[src/rtl/hnoc_pkg.sv]
// ============================================================================
// hnoc_pkg: shared HNoC flit layout, address constants and flit helpers. rev 1.0
// ============================================================================
`default_nettype none

package hnoc_pkg;

  localparam int ADDR_WIDTH    = 3;
  localparam int NUM_PE        = 1 << ADDR_WIDTH;
  localparam int DATA_WIDTH    = 32;
  localparam int CNT_WIDTH     = 16;

  localparam int DEST_MSB      = 31;
  localparam int DEST_LSB      = 29;
  localparam int SRC_MSB       = 28;
  localparam int SRC_LSB       = 26;
  localparam int PAYLOAD_MSB   = 25;
  localparam int PAYLOAD_WIDTH = PAYLOAD_MSB + 1;

  typedef logic [DATA_WIDTH-1:0]    flit_t;
  typedef logic [ADDR_WIDTH-1:0]    addr_t;
  typedef logic [PAYLOAD_WIDTH-1:0] payload_t;

  // What the rx buffer holds once the header has been stripped
  typedef struct packed {
    addr_t    src;
    payload_t payload;
  } rx_entry_t;

  function automatic flit_t make_flit(input addr_t dest, input addr_t src, input payload_t payload);
    flit_t f;
    f                       = '0;
    f[DEST_MSB:DEST_LSB]    = dest;
    f[SRC_MSB:SRC_LSB]      = src;
    f[PAYLOAD_MSB:0]        = payload;
    return f;
  endfunction

  function automatic addr_t flit_dest(input flit_t f);
    return f[DEST_MSB:DEST_LSB];
  endfunction

  function automatic addr_t flit_src(input flit_t f);
    return f[SRC_MSB:SRC_LSB];
  endfunction

endpackage

`default_nettype wire

[src/rtl/hnoc_sync_fifo.sv]
// ============================================================================
// hnoc_sync_fifo: first-word-fall-through FIFO, power-of-2 depth, async reset. rev 1.0
// ============================================================================
`default_nettype none

module hnoc_sync_fifo #(
  parameter int Width = 32,
  parameter int Depth = 4
) (
  input  logic             clk,
  input  logic             rst_n,
  input  logic             push,
  input  logic [Width-1:0] push_data,
  input  logic             pop,
  output logic [Width-1:0] pop_data,
  output logic             full,
  output logic             empty
);

  localparam int PTR_WIDTH = (Depth > 1) ? $clog2(Depth) : 1;
  localparam int CNT_W     = $clog2(Depth + 1);

  logic [Width-1:0]     mem [Depth];
  logic [PTR_WIDTH-1:0] wr_ptr;
  logic [PTR_WIDTH-1:0] rd_ptr;
  logic [CNT_W-1:0]     count;
  logic                 do_push;
  logic                 do_pop;

  assign full     = (count == CNT_W'(Depth));
  assign empty    = (count == '0);
  assign do_push  = push && !full;
  assign do_pop   = pop && !empty;
  assign pop_data = mem[rd_ptr];

  // Storage is cleared too so the read port shows zero while in reset
  always_ff @(posedge clk or negedge rst_n) begin
    if (!rst_n) begin
      wr_ptr <= '0;
      rd_ptr <= '0;
      count  <= '0;
      for (int i = 0; i < Depth; i++) begin
        mem[i] <= '0;
      end
    end else begin
      if (do_push) begin
        mem[wr_ptr] <= push_data;
        wr_ptr      <= wr_ptr + PTR_WIDTH'(1);
      end
      if (do_pop) begin
        rd_ptr <= rd_ptr + PTR_WIDTH'(1);
      end
      if (do_push && !do_pop) begin
        count <= count + CNT_W'(1);
      end else if (!do_push && do_pop) begin
        count <= count - CNT_W'(1);
      end
    end
  end

endmodule

`default_nettype wire

[src/rtl/pe_noc_interface.sv]
// ============================================================================
// pe_noc_interface: PE <-> HNoC port adapter with tx FIFO, filtered rx buffer, stats. rev 1.0
// ============================================================================
`default_nettype none

module pe_noc_interface
  import hnoc_pkg::*;
#(
  parameter int DataWidth    = 32,
  parameter int AddrWidth    = 3,
  parameter int MyAddr       = 0,
  parameter int TxDepth      = 4,
  localparam int PayloadWidth = DataWidth - 2 * AddrWidth
) (
  input  logic                    i_clk,
  input  logic                    i_reset,
  input  logic [PayloadWidth-1:0] i_tx_payload,
  input  logic [AddrWidth-1:0]    i_tx_dest,
  input  logic                    i_tx_valid,
  output logic                    o_tx_ready,
  output logic [DataWidth-1:0]    o_noc_data,
  output logic                    o_noc_data_valid,
  input  logic                    i_noc_data_ready,
  input  logic [DataWidth-1:0]    i_noc_data,
  input  logic                    i_noc_data_valid,
  output logic                    o_noc_data_ready,
  output logic [PayloadWidth-1:0] o_rx_payload,
  output logic [AddrWidth-1:0]    o_rx_src,
  output logic                    o_rx_valid,
  input  logic                    i_rx_ready,
  output logic [15:0]             o_tx_count,
  output logic [15:0]             o_rx_count,
  output logic [15:0]             o_drop_count
);

  localparam addr_t MY_ADDR = addr_t'(MyAddr % NUM_PE);
  localparam int    RX_W    = PayloadWidth + AddrWidth;

  logic                 running;
  logic                 tx_full;
  logic                 tx_empty;
  logic                 tx_push;
  logic                 tx_pop;
  flit_t                tx_flit;
  logic                 rx_full;
  logic                 rx_empty;
  logic                 rx_accept;
  logic                 rx_match;
  logic                 rx_push;
  logic                 rx_pop;
  logic                 rx_drop;
  rx_entry_t            rx_in;
  rx_entry_t            rx_out;
  logic [RX_W-1:0]      rx_out_bits;
  logic [CNT_WIDTH-1:0] tx_cnt;
  logic [CNT_WIDTH-1:0] rx_cnt;
  logic [CNT_WIDTH-1:0] drop_cnt;

  // Holds both readies low for the first cycle after reset is released
  always_ff @(posedge i_clk or negedge i_reset) begin
    if (!i_reset) begin
      running <= 1'b0;
    end else begin
      running <= 1'b1;
    end
  end

  assign o_tx_ready       = running && !tx_full;
  assign tx_push          = i_tx_valid && o_tx_ready;
  assign tx_flit          = make_flit(i_tx_dest, MY_ADDR, i_tx_payload);
  assign o_noc_data_valid = !tx_empty;
  assign tx_pop           = o_noc_data_valid && i_noc_data_ready;

  hnoc_sync_fifo #(
    .Width (DataWidth),
    .Depth (TxDepth)
  ) u_tx_fifo (
    .clk       (i_clk),
    .rst_n     (i_reset),
    .push      (tx_push),
    .push_data (tx_flit),
    .pop       (tx_pop),
    .pop_data  (o_noc_data),
    .full      (tx_full),
    .empty     (tx_empty)
  );

  assign o_noc_data_ready = running && !rx_full;
  assign rx_accept        = i_noc_data_valid && o_noc_data_ready;
  assign rx_match         = (flit_dest(i_noc_data) == MY_ADDR);
  assign rx_push          = rx_accept && rx_match;
  assign rx_drop          = rx_accept && !rx_match;
  assign rx_in.src        = flit_src(i_noc_data);
  assign rx_in.payload    = i_noc_data[PAYLOAD_MSB:0];
  assign o_rx_valid       = !rx_empty;
  assign rx_pop           = o_rx_valid && i_rx_ready;

  hnoc_sync_fifo #(
    .Width (RX_W),
    .Depth (2)
  ) u_rx_fifo (
    .clk       (i_clk),
    .rst_n     (i_reset),
    .push      (rx_push),
    .push_data (rx_in),
    .pop       (rx_pop),
    .pop_data  (rx_out_bits),
    .full      (rx_full),
    .empty     (rx_empty)
  );

  assign rx_out       = rx_entry_t'(rx_out_bits);
  assign o_rx_payload = rx_out.payload;
  assign o_rx_src     = rx_out.src;

  // Statistics stick at all-ones rather than wrapping
  always_ff @(posedge i_clk or negedge i_reset) begin
    if (!i_reset) begin
      tx_cnt   <= '0;
      rx_cnt   <= '0;
      drop_cnt <= '0;
    end else begin
      if (tx_pop && (tx_cnt != '1)) begin
        tx_cnt <= tx_cnt + CNT_WIDTH'(1);
      end
      if (rx_pop && (rx_cnt != '1)) begin
        rx_cnt <= rx_cnt + CNT_WIDTH'(1);
      end
      if (rx_drop && (drop_cnt != '1)) begin
        drop_cnt <= drop_cnt + CNT_WIDTH'(1);
      end
    end
  end

  assign o_tx_count   = tx_cnt;
  assign o_rx_count   = rx_cnt;
  assign o_drop_count = drop_cnt;

endmodule

`default_nettype wire
[config.mk]
export PLATFORM = ihp-sg13g2
export DESIGN_NAME = pe_noc_interface
export DESIGN_NICKNAME = d
export VERILOG_FILES = /design/src/rtl/hnoc_pkg.sv /design/src/rtl/hnoc_sync_fifo.sv /design/src/rtl/pe_noc_interface.sv
export SDC_FILE = /design/constraint.sdc
export NUM_CORES = 1
export LEC_CHECK = 0
export BUFFER_PORTS_ARGS = -buffer_cell sg13g2_buf_2
export CORE_ASPECT_RATIO = 0.75
export CORE_UTILIZATION = 58
export CTS_BUF_LIST = sg13g2_buf_2 sg13g2_buf_4 sg13g2_buf_8
export CTS_CLUSTER_DIAMETER = 50
export DETAILED_ROUTE_END_ITERATION = 6
export PLACE_DENSITY = 0.83
export SYNTH_ARGS = -nofsm -noshare
export SYNTH_HDL_FRONTEND = slang
export SYNTH_SLANG_ARGS = --single-unit
[constraint.sdc]
create_clock -name i_clk -period 1.6 [get_ports i_clk]
set_input_delay 0 -clock i_clk [delete_from_list [all_inputs] [get_ports i_clk]]
set_output_delay 0 -clock i_clk [all_outputs]
set_load 0.005 [all_outputs]
[ihp-sg13g2_excerpts/config.mk]
# Excerpt of ihp-sg13g2/config.mk
# The design's config.mk overrides what is set with ?=.
export DONT_USE_CELLS += \
sg13g2_lgcp_1 \
sg13g2_sighold \
sg13g2_slgcp_1 \
sg13g2_dfrbp_2
export MIN_ROUTING_LAYER    ?= Metal2
export MAX_ROUTING_LAYER    ?= Metal5
[ihp-sg13g2_excerpts/tech.lef]
# Excerpt of ihp-sg13g2/lef/sg13g2_tech.lef
LAYER Metal2
  TYPE ROUTING ;
  DIRECTION VERTICAL ;
  PITCH 0.48 ;
  WIDTH 0.20 ;
END Metal2
LAYER Metal3
  TYPE ROUTING ;
  DIRECTION HORIZONTAL ;
  PITCH 0.42 ;
  WIDTH 0.20 ;
END Metal3
LAYER Metal4
  TYPE ROUTING ;
  DIRECTION VERTICAL ;
  PITCH 0.48 ;
  WIDTH 0.20 ;
END Metal4
LAYER Metal5
  TYPE ROUTING ;
  DIRECTION HORIZONTAL ;
  PITCH 0.42 ;
  WIDTH 0.20 ;
END Metal5
# Excerpt of ihp-sg13g2/lef/sg13g2_stdcell.lef
SITE CoreSite
  CLASS CORE ;
  SIZE 0.48 BY 3.78 ;
END CoreSite
[ihp-sg13g2_excerpts/setRC.tcl]
# Excerpt of ihp-sg13g2/setRC.tcl
# Resistance in kohm and capacitance in pF, per um of wire. Final timing uses extracted values instead.
set_layer_rc -layer Metal2 -resistance 2.53519E-03 -capacitance 1.69121E-04
set_layer_rc -layer Metal3 -resistance 1.54329E-03 -capacitance 1.82832E-04
set_layer_rc -layer Metal4 -resistance 6.31424E-04 -capacitance 1.66454E-04
set_layer_rc -layer Metal5 -resistance 6.84051E-04 -capacitance 8.57431E-05
set_wire_rc -signal -resistance 2.07259E-03 -capacitance 1.73072E-04
set_wire_rc -clock -resistance 2.48603E-03 -capacitance 1.44812E-04
[ihp-sg13g2_excerpts/cells.lib]
/* An excerpt, not the whole library; the values are those that the flow read. Cells: for some kinds
   of gate, the type with the most total area after synthesis (run 1). It also covers part of the
   worst setup path after layout (run 1). Some of that path's arcs have their delay table, with only
   the index points near the path's slews and loads. Where several tables fit an arc's edges, the
   slowest sets its delay; tables that set no delay on this path are left out. Other cells,
   attributes and tables are omitted. */
/* ihp-sg13g2/lib/sg13g2_stdcell_typ_1p20V_25C.lib */
library (sg13g2_stdcell_typ_1p20V_25C) {
  delay_model : table_lookup;
  capacitive_load_unit (1,pf);
  leakage_power_unit : "1pW";
  time_unit : "1ns";
  voltage_unit : "1V";
  nom_temperature : 25;
  nom_voltage : 1.2;
  operating_conditions (sg13g2_stdcell_typ_1p20V_25C) {
    process : 1;
    temperature : 25;
    voltage : 1.2;
  }
  lu_table_template (TIMING_DELAY_7x7ds1) {
    variable_1 : input_net_transition;
    variable_2 : total_output_net_capacitance;
  }
  cell (sg13g2_a21oi_2) {
    area : 14.5152;
    pin (Y) {
      direction : "output";
      function : "!((A1*A2)+B1)";
      timing () {
        related_pin : "A2";
        timing_sense : negative_unate;
        timing_type : combinational;
        cell_fall (TIMING_DELAY_7x7ds1) {
          index_1 ("0.0186, 0.0966, 0.174");
          index_2 ("0.001, 0.0468");
          values ( \
            "0.0407251, 0.137925", \
            "0.0687005, 0.175312", \
            "0.0866366, 0.20758" \
          );
        }
      }
    }
    pin (A1) {
      direction : "input";
      capacitance : 0.00581304;
      rise_capacitance : 0.00575811;
      fall_capacitance : 0.00586796;
    }
    pin (A2) {
      direction : "input";
      capacitance : 0.00608028;
      rise_capacitance : 0.00617136;
      fall_capacitance : 0.0059892;
    }
    pin (B1) {
      direction : "input";
      capacitance : 0.00564011;
      rise_capacitance : 0.00578165;
      fall_capacitance : 0.00549856;
    }
  }
  cell (sg13g2_buf_1) {
    area : 7.2576;
    pin (X) {
      direction : "output";
      function : "A";
      timing () {
        related_pin : "A";
        timing_sense : positive_unate;
        timing_type : combinational;
        cell_rise (TIMING_DELAY_7x7ds1) {
          index_1 ("0.0966, 0.174");
          index_2 ("0.0648, 0.108, 0.18");
          values ( \
            "0.26469, 0.385024, 0.585176", \
            "0.286279, 0.406452, 0.606907" \
          );
        }
      }
    }
    pin (A) {
      direction : "input";
      capacitance : 0.00226339;
      rise_capacitance : 0.00229273;
      fall_capacitance : 0.00223405;
    }
  }
  cell (sg13g2_buf_2) {
    area : 9.072;
    pin (X) {
      direction : "output";
      function : "A";
      timing () {
        related_pin : "A";
        timing_sense : positive_unate;
        timing_type : combinational;
        cell_rise (TIMING_DELAY_7x7ds1) {
          index_1 ("0.0186, 0.0966");
          index_2 ("0.001, 0.0468");
          values ( \
            "0.0560683, 0.126202", \
            "0.0935084, 0.164723" \
          );
        }
      }
    }
    pin (A) {
      direction : "input";
      capacitance : 0.00261926;
      rise_capacitance : 0.002663;
      fall_capacitance : 0.00257552;
    }
  }
  cell (sg13g2_dfrbpq_1) {
    area : 48.9888;
    cell_leakage_power : 510.516;
    pin (Q) {
      direction : "output";
      function : "IQ";
      timing () {
        related_pin : "CLK";
        timing_sense : non_unate;
        timing_type : rising_edge;
        cell_fall (TIMING_DELAY_7x7ds1) {
          index_1 ("0.0186, 0.0966");
          index_2 ("0.0234, 0.039");
          values ( \
            "0.209118, 0.243731", \
            "0.246853, 0.281603" \
          );
        }
      }
    }
    pin (CLK) {
      direction : "input";
      capacitance : 0.00276968;
      rise_capacitance : 0.00296935;
      fall_capacitance : 0.00253673;
    }
    pin (D) {
      direction : "input";
      capacitance : 0.00141962;
      rise_capacitance : 0.00140953;
      fall_capacitance : 0.00142972;
    }
    pin (RESET_B) {
      direction : "input";
      capacitance : 0.00508666;
      rise_capacitance : 0.00509659;
      fall_capacitance : 0.00507838;
    }
    ff (IQ,IQN) {
      clear : "RESET_B'";
      clocked_on : "CLK";
      next_state : "D";
    }
  }
  cell (sg13g2_mux2_1) {
    area : 18.144;
    cell_leakage_power : 246.339;
    pin (X) {
      direction : "output";
      function : "(!S*A0)+(S*A1)";
      timing () {
        related_pin : "S";
        timing_sense : negative_unate;
        timing_type : combinational;
        when : "(A0 * !A1)";
        cell_fall (TIMING_DELAY_7x7ds1) {
          index_1 ("0.174, 0.3294");
          index_2 ("0.001, 0.0234");
          values ( \
            "0.193266, 0.259153", \
            "0.223782, 0.289763" \
          );
        }
      }
    }
    pin (A0) {
      direction : "input";
      capacitance : 0.00278055;
      rise_capacitance : 0.00282301;
      fall_capacitance : 0.00273808;
    }
    pin (A1) {
      direction : "input";
      capacitance : 0.00288461;
      rise_capacitance : 0.0029269;
      fall_capacitance : 0.00284232;
    }
    pin (S) {
      direction : "input";
      capacitance : 0.00505031;
      rise_capacitance : 0.00509659;
      fall_capacitance : 0.00500403;
    }
  }
  cell (sg13g2_nand3_1) {
    area : 9.072;
    pin (Y) {
      direction : "output";
      function : "!(A*B*C)";
      timing () {
        related_pin : "C";
        timing_sense : negative_unate;
        timing_type : combinational;
        cell_rise (TIMING_DELAY_7x7ds1) {
          index_1 ("0.0186, 0.0966, 0.174");
          index_2 ("0.001, 0.0234");
          values ( \
            "0.0313866, 0.0958941", \
            "0.0617536, 0.139592", \
            "0.0792797, 0.175198" \
          );
        }
      }
    }
    pin (A) {
      direction : "input";
      capacitance : 0.00287977;
      rise_capacitance : 0.00291574;
      fall_capacitance : 0.0028438;
    }
    pin (B) {
      direction : "input";
      capacitance : 0.00300949;
      rise_capacitance : 0.00311491;
      fall_capacitance : 0.00290407;
    }
    pin (C) {
      direction : "input";
      capacitance : 0.00297917;
      rise_capacitance : 0.00310025;
      fall_capacitance : 0.00285809;
    }
  }
  cell (sg13g2_nor2_1) {
    area : 7.2576;
    pin (Y) {
      direction : "output";
      function : "!(A+B)";
      timing () {
        related_pin : "A";
        timing_sense : negative_unate;
        timing_type : combinational;
        cell_rise (TIMING_DELAY_7x7ds1) {
          index_1 ("0.0186, 0.0966");
          index_2 ("0.001, 0.0234");
          values ( \
            "0.0419479, 0.172917", \
            "0.0656106, 0.20404" \
          );
        }
      }
    }
    pin (A) {
      direction : "input";
      capacitance : 0.00304068;
      rise_capacitance : 0.00301218;
      fall_capacitance : 0.00306918;
    }
    pin (B) {
      direction : "input";
      capacitance : 0.00291906;
      rise_capacitance : 0.00299277;
      fall_capacitance : 0.00284534;
    }
  }
  cell (sg13g2_xnor2_1) {
    area : 14.5152;
    cell_leakage_power : 194.767;
    pin (Y) {
      direction : "output";
      function : "!(A^B)";
    }
    pin (A) {
      direction : "input";
      capacitance : 0.00562179;
      rise_capacitance : 0.00565498;
      fall_capacitance : 0.0055886;
    }
    pin (B) {
      direction : "input";
      capacitance : 0.00508831;
      rise_capacitance : 0.00510961;
      fall_capacitance : 0.00506701;
    }
  }
}
Cells and area after synthesis (run 1), for the excerpt's cell types
{"lib_cell": "dfrbpq_1", "n": 234, "total_area_um2": 11463.4}
{"lib_cell": "mux2_1", "n": 215, "total_area_um2": 3901.0}
{"lib_cell": "xnor2_1", "n": 19, "total_area_um2": 275.8}
{"lib_cell": "nand3_1", "n": 23, "total_area_um2": 208.7}
{"lib_cell": "buf_1", "n": 23, "total_area_um2": 166.9}
{"lib_cell": "buf_2", "n": 17, "total_area_um2": 154.2}
{"lib_cell": "nor2_1", "n": 17, "total_area_um2": 123.4}
{"lib_cell": "a21oi_2", "n": 1, "total_area_um2": 14.5}
{"lib_cell": "types not in the excerpt (29)", "n": 208, "total_area_um2": 2993.6}
{"lib_cell": "all cells", "n": 757, "total_area_um2": 19301.5}

Slew, load and delay along the final worst setup path (run 1)
Extracted parasitics: loads include the wires, and delays are computed at the effective capacitance, not at the whole load.
{"block": "layout_path_start", "kind": "reg2reg", "launch_clk_at_ns": 0.2629}
{"lib_cell": "dfrbpq_1", "pins": "CLK->Q", "edges": "rise->fall", "input_wire_delay_ns": 0.0000, "input_transition_ns": 0.0282, "fanout": 6, "load_cap_pF": 0.0263, "arc_delay_ns": 0.2201}
{"lib_cell": "nor2_1", "pins": "A->Y", "edges": "fall->rise", "input_wire_delay_ns": 0.0003, "input_transition_ns": 0.0864, "fanout": 3, "load_cap_pF": 0.0159, "arc_delay_ns": 0.1538}
{"lib_cell": "a21oi_2", "pins": "A2->Y", "edges": "rise->fall", "input_wire_delay_ns": 0.0001, "input_transition_ns": 0.1499, "fanout": 6, "load_cap_pF": 0.0312, "arc_delay_ns": 0.1574}
{"lib_cell": "nand3_1", "pins": "C->Y", "edges": "fall->rise", "input_wire_delay_ns": 0.0005, "input_transition_ns": 0.1225, "fanout": 1, "load_cap_pF": 0.0031, "arc_delay_ns": 0.0754}
{"lib_cell": "buf_2", "pins": "A->X", "edges": "rise->rise", "input_wire_delay_ns": 0.0000, "input_transition_ns": 0.0523, "fanout": 8, "load_cap_pF": 0.0462, "arc_delay_ns": 0.1416}
{"lib_cell": "buf_1", "pins": "A->X", "edges": "rise->rise", "input_wire_delay_ns": 0.0006, "input_transition_ns": 0.1020, "fanout": 8, "load_cap_pF": 0.0664, "arc_delay_ns": 0.2690}
{"lib_cell": "mux2_1", "pins": "S->X", "edges": "rise->fall", "input_wire_delay_ns": 0.0029, "input_transition_ns": 0.2743, "fanout": 1, "load_cap_pF": 0.0039, "arc_delay_ns": 0.2214}
{"block": "layout_capture", "t_arrival_ns": 1.5063, "required_ns": 1.7414, "path_slack_ns": 0.2351}

==> results of run 1 <==
==> kinds of logic after synthesis <==
group | share of synthesized area, %
AND/OR/NAND/NOR | 7.06
multiplexers | 25.9
XOR/XNOR | 1.65
flip-flops | 59.4
buffers and inverters | 3.59
other | 0.0752
AO/OA/AOI/OAI | 2.29
==> worst max-delay path, cell delays in order, from the launching register on <==
cell and delay [ns]:
dfrbpq_1 0.22, nor2_1 0.15, a21oi_2 0.16, nand3_1 0.08
buf_2 0.14, buf_1 0.27, mux2_1 0.22
==> per-layer routing <==
layer	up-vias	GRT usage [%]	share of wire, %
Metal5	-	0	0
Metal2	3188	23.9	56
Metal1	3593	-	-
Metal4	0	0	0.97
Metal3	51	14.8	43
==> cell usage after synthesis (all sizes together) <==
cell type / number
a21o: 4
a21oi: 29
a22oi: 3
and2: 16
and3: 6
and4: 2
buf: 52
dfrbpq: 234
inv: 19
mux2: 215
mux4: 29
nand2: 20
nand2b: 2
nand3: 23
nand3b: 3
nand4: 18
nor2: 18
nor2b: 5
nor3: 8
nor4: 6
o21ai: 10
or2: 6
or3: 4
or4: 1
tiehi: 1
tielo: 1
xnor2: 19
xor2: 3
==> cells in the final DEF, fill, tap and decap left out, drive strengths merged <==
master       instances
a21o                 4
a21oi               29
a22oi                3
and2                16
and3                 6
and4                 2
buf                311
dfrbpq             234
dlygate4sd3         61
inv                 24
mux2               215
mux4                29
nand2               20
nand2b               2
nand3               23
nand3b               3
nand4               18
nor2                18
nor2b                5
nor3                 8
nor4                 6
o21ai               10
or2                  6
or3                  4
or4                  1
tiehi                1
tielo                3
xnor2               19
xor2                 3
==> sequential cells by signal, summed over array words and instances, names as in the netlist, 2 cells and up <==
register	count
o_drop_count	16
o_rx_count	16
o_tx_count	16
u_rx_fifo.count	2
u_rx_fifo.mem	58
u_tx_fifo.count	3
u_tx_fifo.mem	116
u_tx_fifo.rd_ptr	2
u_tx_fifo.wr_ptr	2
==> layout make-up <==
type                    count  area [µm²]  share of cell area [%]
flip-flops and latches    234       11500                    49.5
multi-input cells         450        7130                    30.8
repair buffers            330        3390                    14.7
clock buffers              42         991                    4.28
inverters                  19         103                   0.447
clock inverters             5        36.3                   0.157
tie cells                   4        29.0                   0.125
==> power breakdown <==
| part | switching, mW | internal, mW | total (mW) |
|---|---|---|---|
| combinational | 1.79 | 3.26 | 5.05 |
| sequential | 0.982 | 11.1 | 12.0 |
| clock | 1.44 | 1.95 | 3.39 |
| total | 4.21 | 16.3 | 20.5 |
==> how the worst max path moves through the flow <==
stage,slack (ns),cells after the start,start,end
2_1_floorplan,0.47,8,u_tx_fifo.count[0],u_tx_fifo.mem[114]
3_3_place_gp,0.26,6,i_noc_data[31],u_rx_fifo.mem[44]
3_5_place_dp,0.23,6,u_tx_fifo.count[0],u_tx_fifo.mem[1]
4_1_cts,0.22,6,u_tx_fifo.count[0],u_tx_fifo.mem[3]
5_1_grt,0.13,6,u_tx_fifo.count[0],u_tx_fifo.mem[3]
6_report,0.24,6,u_tx_fifo.count[0],u_tx_fifo.mem[3]
==> per-stage QoR <==
step / area (µm²) / setup WS, ns / instances / power [mW] / hold slack, ns
CTS: 23100 / 0.223 / 1084 / 20.6 / 0.0170
global placement: 21100 / 0.263 / 976 / 16.9 / 0.196
finish: 23100 / 0.235 / 1084 / 20.5 / 0.0356
floorplan: 19300 / 0.468 / 759 / 15.1 / 0.0814
detailed placement: 21100 / 0.234 / 976 / 17.1 / 0.194
global route: 23100 / 0.127 / 1084 / 21.3 / 0.0195
==> timing repair <==
| action | in CTS | in global routing |
|---|---|---|
| gates resized for setup | 0 | 0 |
| endpoints found under the hold margin | 178 | 0 |
| setup endpoints to repair | 0 | 0 |
| hold buffers | 61 | 0 |
==> impl_metrics.json, run 1 <==
{
  "synth_seq_cells": 234,
  "drv_fanout": 0,
  "final_core_util_pct": 71.0,
  "cts_htree_levels": 3,
  "grt_remaining_overflow": 0,
  "syn_area_mm2": 0.0193,
  "clock_latency_ns": 0.27,
  "cap_viol_max_count": 0,
  "ff2ff_setup_slack_ns": 0.24,
  "floorplan.initialDensity_pct": 59.2,
  "metal4_length_um": 334,
  "peakVddDrop_uv": 14500,
  "finalSetupViolCount": 0,
  "tns_ns": 0,
  "min_period_ns": 1.36,
  "avgSynthCellArea_um2": 25.5,
  "antenna_found_initial": 0,
  "critical_path_class": "flop to flop",
  "grt_max_degree": 9,
  "max_clock_freq_mhz": 733,
  "cts_setup_buffers": 0,
  "taps": 0,
  "crit-reg2reg-capture": "u_tx_fifo.mem[3]",
  "seq_area_frac_synth_pct": 59.4,
  "synth_top_area_share_pct": 59.4,
  "cp.arrival_ns": 1.51,
  "cp_max_fo": 8,
  "rows": 41,
  "cts_tree": "built",
  "ys_top_cells_by_area": "dfrbpq_1 (59%), mux2_1 (20%), mux4_1 (5.7%), xnor2_1 (1.4%), a21oi_1 (1.3%)",
  "synth-warning-count": 1,
  "n_fill_cell": 1293,
  "drc": 0,
  "power_density_mw_per_mm2": 885,
  "nets": 1146,
  "layout-drive-gt1-share_pct": 23.0,
  "synth.distinct_cells": 37,
  "die_area_mm2": 0.0474,
  "area_growth_syn_to_layout_pct": 19.9,
  "cp-end-kind": "flop",
  "finalHoldViolCount": 0,
  "worst_pin_slew_ns": 0.315,
  "vias": 6832,
  "port_buffers": 176,
  "grt_pass1_vias": 7580,
  "period_share_pct": 85.3,
  "relSlewSlack_pct": 87.5,
  "die_w_um": 246,
  "rsz0062_at_grt": "no",
  "die_h_um": 193,
  "whs_endpoint": "u_tx_fifo.wr_ptr[0]",
  "post_drt_wl_per_cell_um": 31.6,
  "grt_pass1_wl_um": 53200,
  "skew_ns": 0.00957,
  "clockBufferDepth": 3,
  "wl_metal2_um": 19100,
  "hpwl_um": 25400,
  "pin_count": 180,
  "start_kind": "flop",
  "routed_via_density": 6.30,
  "ant_nets": 0,
  "grt_use_total_pct": 9.41,
  "antenna_cells": 0,
  "status": "completed",
  "post_synth_inst_count": 757,
  "r2r_start": "u_tx_fifo.count[0]",
  "metal3_length_um": 14800,
  "cts_buffers": 40,
  "drtPass1Iterations": 4,
  "cellLeakagePower_nw": 788,
  "min_path_type": "input port to flop",
  "clkSinkCount": 234,
  "cts.clk_slew.worst_paths_ns": 0.03,
  "routed_wl_um": 34300,
  "core_mm2": 0.0326,
  "gp_congestion": 0.548,
  "root_buffer": "buf_8",
  "hold_depth": 4,
  "required_ns": 1.74,
  "finalMaxSlewViolations": 0,
  "hold_start": "i_tx_valid",
  "drt-initial-drc-count": 294,
  "rr_worst_depth": 6,
  "yosysTopAreaCell": "dfrbpq_1"
}
No activity file was read; power rests on OpenSTA's default activity.
==> run 2, diff against run 1 <==
--- a/config.mk
+++ b/config.mk
@@ -12,6 +12,7 @@
 export CTS_CLUSTER_DIAMETER = 50
 export DETAILED_ROUTE_END_ITERATION = 6
 export PLACE_DENSITY = 0.83
+export REMOVE_ABC_BUFFERS = 1
 export SYNTH_ARGS = -nofsm -noshare
 export SYNTH_HDL_FRONTEND = slang
 export SYNTH_SLANG_ARGS = --single-unit
==> impl_metrics.json, run 2 (synthesized netlist as in run 1, its figures left out) <==
{
  "cp_max_fo": 8,
  "period_share_pct": 92.0,
  "cp-end-kind": "flop",
  "antenna_found_initial": 0,
  "status": "completed",
  "power_density_mw_per_mm2": 886,
  "drt-initial-drc-count": 391,
  "peakVddDrop_uv": 9790,
  "worst_slack_ns": 0.127,
  "hold_depth": 5,
  "rows": 41,
  "cts_setup_buffers": 0,
  "hpwl_um": 25100,
  "rsz0062_at_grt": "no",
  "seq_power_share_pct": 58.5,
  "finalNonFillerCells": 1088,
  "cap_viol_max_count": 0,
  "grt_pass1_wl_um": 53500,
  "fin_area_mm2": 0.0232,
  "layout_common_cells": "dfrbpq_1 (234), mux2_1 (215), buf_2 (184), buf_1 (70), dlygate4sd3_1 (61)",
  "crit_path_max_incr_delay_ns": 0.53,
  "area_growth_syn_to_layout_pct": 20.4,
  "fin_hold_ws_ns": 0.0451,
  "dp_slack_ns": 0.127,
  "cts_buffers": 40,
  "port_buffers": 176,
  "drtPass1Iterations": 4,
  "cts.clk_slew.worst_paths_ns": 0.03,
  "cp_cell_sequence": "nor2_1, a21oi_2, nand3_1, buf_2, mux2_1",
  "ff2ff_setup_slack_ns": 0.13,
  "slowest_stage": "nand3_1",
  "power_frac_clock_pct": 16.6,
  "relSlewSlack_pct": 74.6,
  "clockBufferDepth": 3,
  "gp_congestion": 0.549,
  "cellLeakagePower_nw": 785,
  "vias": 6913,
  "nets": 1147,
  "comb_power_share_pct": 24.9,
  "finalSetupViolCount": 0,
  "critical_path_class": "flop to flop",
  "final_common_cell": "dfrbpq_1",
  "post_drt_wl_per_cell_um": 31.6,
  "antenna_cells": 0,
  "largest_reg_flops": 116,
  "finalHoldViolCount": 0,
  "layout-drive-gt1-share_pct": 23.4,
  "max_clock_freq_mhz": 679,
  "pin_count": 180,
  "taps": 0,
  "min_path_type": "input port to flop",
  "cts_tree": "built",
  "swShare_pct": 20.9,
  "start_kind": "flop",
  "required_ns": 1.75,
  "die_area_mm2": 0.0474,
  "top_regs": "u_tx_fifo.mem (116), u_rx_fifo.mem (58)",
  "grt_remaining_overflow": 0,
  "clock_latency_ns": 0.26,
  "final_core_util_pct": 71.3,
  "rr_worst_depth": 5,
  "metal3_length_um": 15400,
  "routed_via_density": 6.35,
  "wl_metal2_um": 18600,
  "finalMaxSlewViolations": 0,
  "grt_pass1_vias": 7721,
  "routed_wl_um": 34400,
  "drv_fanout": 0,
  "internal_power_mw": 16.3,
  "grt_max_degree": 9,
  "skew_ns": 0.00744,
  "drc": 0,
  "floorplan.initialDensity_pct": 59.2,
  "cts_htree_levels": 3,
  "switching_power_mw": 4.31,
  "ctsResizeCount": 0,
  "cp.arrival_ns": 1.62,
  "min_period_ns": 1.47,
  "tns_ns": 0,
  "metal4_length_um": 365,
  "clkSinkCount": 234,
  "largest-register": "u_tx_fifo.mem",
  "grt_use_total_pct": 9.49,
  "power_mw": 20.6,
  "ant_nets": 0,
  "core_mm2": 0.0326,
  "worst_pin_slew_ns": 0.637,
  "die_w_um": 246,
  "die_h_um": 193,
  "place_area_mm2": 0.0212,
  "numPlacedInstances": 977,
  "root_buffer": "buf_8"
}
## run 2: cell count changes in the layout (fill, tap and decap cells not counted)
cell	delta
inv_4	-1
inv_1	+3
buf_2	-3
buf_1	-5
buf_8	+1
buf_4	+8
inv_2	+1
## run 2: power groups by stage
| stage | registers (mW) | clock network, mW | logic, mW |
|---|---|---|---|
| final | 12.0 | 3.42 | 5.14 |
| after global routing | 12.2 | 3.65 | 5.55 |
| after CTS | 12.0 | 3.42 | 5.15 |
| after detailed placement | 12.1 | 0 | 5.03 |
| after global placement | 12.0 | 0 | 4.94 |
| after floorplan | 12.0 | 0 | 3.10 |
## run 2: layout make-up
| cell class | instances | area [µm²] |
|---|---|---|
| clock inverter | 8 | 49.0 |
| sequential | 234 | 11500 |
| inverter | 19 | 103 |
| multi-input combinational | 450 | 7130 |
| tie | 4 | 29.0 |
| clock buffer | 42 | 991 |
| timing repair buffer | 331 | 3470 |
| fill | 1284 | 9350 |
## run 2: critical path: cells and delay by family (launching register included)
family | cells | cell delay [ns]
compound gates | 1 | 0.10
mux | 1 | 0.15
buf+inv | 1 | 0.26
simple gates | 2 | 0.62
flops | 1 | 0.23
## run 2: final timing paths
kind	start	endpoint
setup / recovery	u_tx_fifo.count[1]	u_tx_fifo.mem[20]
hold / removal	i_tx_valid	u_tx_fifo.count[2]
setup reg to reg	u_tx_fifo.count[1]	u_tx_fifo.mem[20]
hold reg to reg	o_tx_count[6]	o_tx_count[6]
max in group asynchronous	i_reset	u_rx_fifo.mem[35]
min in group asynchronous	i_reset	u_tx_fifo.mem[29]
## run 2: layer usage
layer / part of all wire, % / track usage (%)
Metal2: 54 / 23.6
Metal3: 45 / 15.4
Metal4: 1.1 / 0
Metal5: 0 / 0
## run 2: repair_timing
item	in CTS	in global routing
endpoints found under the setup margin	0	1
hold endpoints to repair	178	0
hold buffers	61	0
==> run 3, diff against run 2 <==
--- a/config.mk
+++ b/config.mk
@@ -6,12 +6,14 @@
 export NUM_CORES = 1
 export LEC_CHECK = 0
 export BUFFER_PORTS_ARGS = -buffer_cell sg13g2_buf_2
+export CELL_PAD_IN_SITES_DETAIL_PLACEMENT = 0
+export CELL_PAD_IN_SITES_GLOBAL_PLACEMENT = 1
 export CORE_ASPECT_RATIO = 0.75
-export CORE_UTILIZATION = 58
+export CORE_UTILIZATION = 49
 export CTS_BUF_LIST = sg13g2_buf_2 sg13g2_buf_4 sg13g2_buf_8
 export CTS_CLUSTER_DIAMETER = 50
 export DETAILED_ROUTE_END_ITERATION = 6
-export PLACE_DENSITY = 0.83
+export PLACE_DENSITY = 0.82
 export REMOVE_ABC_BUFFERS = 1
 export SYNTH_ARGS = -nofsm -noshare
 export SYNTH_HDL_FRONTEND = slang
==> impl_metrics.json, run 3 (synthesized netlist as in run 1, its figures left out) <==
{
  "drt-initial-drc-count": 239,
  "drv_fanout": 0,
  "finalSetupViolCount": 0,
  "vias": 6711,
  "antenna_found_initial": 0,
  "skew_ns": 0.00645,
  "largest_reg_flops": 116,
  "antenna_cells": 0,
  "clockBufferDepth": 3,
  "n_fill_cell": 1868,
  "cts_buffers": 41,
  "die_h_um": 207,
  "layout-drive-gt1-share_pct": 23.1,
  "worst_slack_ns": 0.211,
  "drc": 0,
  "critical_path_class": "flop to flop",
  "worst_pin_slew_ns": 0.643,
  "clkSinkCount": 234,
  "crit_path_max_incr_delay_ns": 0.31,
  "crit_buf_inv": 2,
  "floorplan.initialDensity_pct": 49.7,
  "cp_cell_sequence": "nand2_1, a21oi_2, buf_1, nand3_1, buf_1, mux2_1",
  "routed_via_density": 6.12,
  "path_common_cell": "buf_1",
  "relSlewSlack_pct": 74.4,
  "port_buffers": 176,
  "cap_viol_max_count": 0,
  "grt_remaining_overflow": 0,
  "root_buffer": "buf_8",
  "cp-end-kind": "flop",
  "pin_count": 180,
  "taps": 0,
  "cts_tree": "built",
  "nets": 1155,
  "layout_common_cells": "dfrbpq_1 (234), mux2_1 (215), buf_2 (186), buf_1 (82), dlygate4sd3_1 (60)",
  "cp_max_fo": 8,
  "power_density_mw_per_mm2": 884,
  "cp.arrival_ns": 1.54,
  "period_share_pct": 86.8,
  "area_growth_syn_to_layout_pct": 20.7,
  "peakVddDrop_uv": 11100,
  "status": "completed",
  "drtPass1Iterations": 4,
  "min_period_ns": 1.39,
  "finalHoldViolCount": 0,
  "routed_wl_um": 34000,
  "max_clock_freq_mhz": 720,
  "hpwl_um": 25500,
  "clock_latency_ns": 0.27,
  "grt_use_total_pct": 8.13,
  "rsz0062_at_grt": "no",
  "post_drt_wl_per_cell_um": 31.0,
  "largest-register": "u_tx_fifo.mem",
  "finalMaxSlewViolations": 0,
  "ant_nets": 0,
  "grt_max_degree": 9,
  "required_ns": 1.75,
  "min_path_type": "input port to flop",
  "cts.clk_slew.worst_paths_ns": 0.03,
  "die_area_mm2": 0.0547,
  "start_kind": "flop",
  "final_core_util_pct": 59.9,
  "rows": 45,
  "slowest_stage": "nand3_1",
  "grt_pass1_wl_um": 52600,
  "crit_family": "buffers and inverters",
  "final_common_cell": "dfrbpq_1",
  "cellLeakagePower_nw": 1160,
  "cts_htree_levels": 3,
  "power_mw": 20.6,
  "die_w_um": 264,
  "gp_congestion": 0.538,
  "grt_pass1_vias": 7647,
  "dp_slack_ns": 0.212,
  "top_regs": "u_tx_fifo.mem (116), u_rx_fifo.mem (58)",
  "core_mm2": 0.0389,
  "tns_ns": 0
}
-- run 3: cell types whose count changed in the layout (fill, tap and decap cells not counted) --
| cell | before | now |
|---|---|---|
| buf_1 | 70 | 82 |
| buf_4 | 9 | 0 |
| buf_8 | 49 | 53 |
| buf_2 | 184 | 186 |
| inv_4 | 0 | 2 |
| dlygate4sd3_1 | 61 | 60 |
| inv_1 | 24 | 23 |
| inv_2 | 3 | 2 |
-- run 3: cell type report --
class | instances | area, µm² | area share [%]
Clock buffer | 43 | 1010 | 4.35
Clock inverter | 8 | 58.1 | 0.249
Inverter | 19 | 103 | 0.444
Multi-Input combinational cell | 450 | 7130 | 30.6
Sequential cell | 234 | 11500 | 49.2
Tie cell | 4 | 29.0 | 0.125
Timing Repair Buffer | 338 | 3500 | 15.0
-- run 3: tightest hold or removal path: cells and delay by family --
family,cells,cell delay (ns)
simple gates,1,0.10
buf+inv,1,0.07
xor+xnor,1,0.08
-- run 3: repair_timing --
action                    CTS  global route
hold endpoints to repair  177             0
gates resized for setup     0             0
hold buffers               60             0
setup buffers               0             0
-- run 3: power breakdown --
part,switching (mW),internal (mW)
logic,1.79,3.29
clock network,1.50,2.01
registers,0.951,11.1
-- run 3: metrics by stage --
step	hold WS, ns	std cells	instance area [µm²]
after global placement	0.187	985	21200
after global routing	0.00929	1096	23300
after floorplan	0.0814	707	18700
final	0.0201	1096	23300
after detailed placement	0.180	985	21200
after CTS	0.000607	1096	23300
-- run 3: metal layers --
layer | track usage (%) | up-vias | wire length (µm)
Metal5 | 0 | - | 0
Metal1 | - | 3617 | -
Metal3 | 13.7 | 21 | 15300
Metal2 | 19.4 | 3073 | 18600
Metal4 | 0 | 0 | 84
-- run 3: path summary, 6_finish.rpt --
| path | from | end | slack [ns] | cells past startpoint |
|---|---|---|---|---|
| setup / recovery | running | u_tx_fifo.mem[4] | 0.21 | 6 |
| hold / removal | i_noc_data_valid | u_rx_fifo.wr_ptr | 0.02 | 3 |
| setup reg to reg | running | u_tx_fifo.mem[4] | 0.21 | 6 |
| hold reg to reg | o_drop_count[12] | o_drop_count[12] | 0.30 | 1 |
| max in group asynchronous | i_reset | u_tx_fifo.mem[74] | 1.01 | 4 |
| min in group asynchronous | i_reset | u_tx_fifo.mem[41] | 0.07 | 2 |
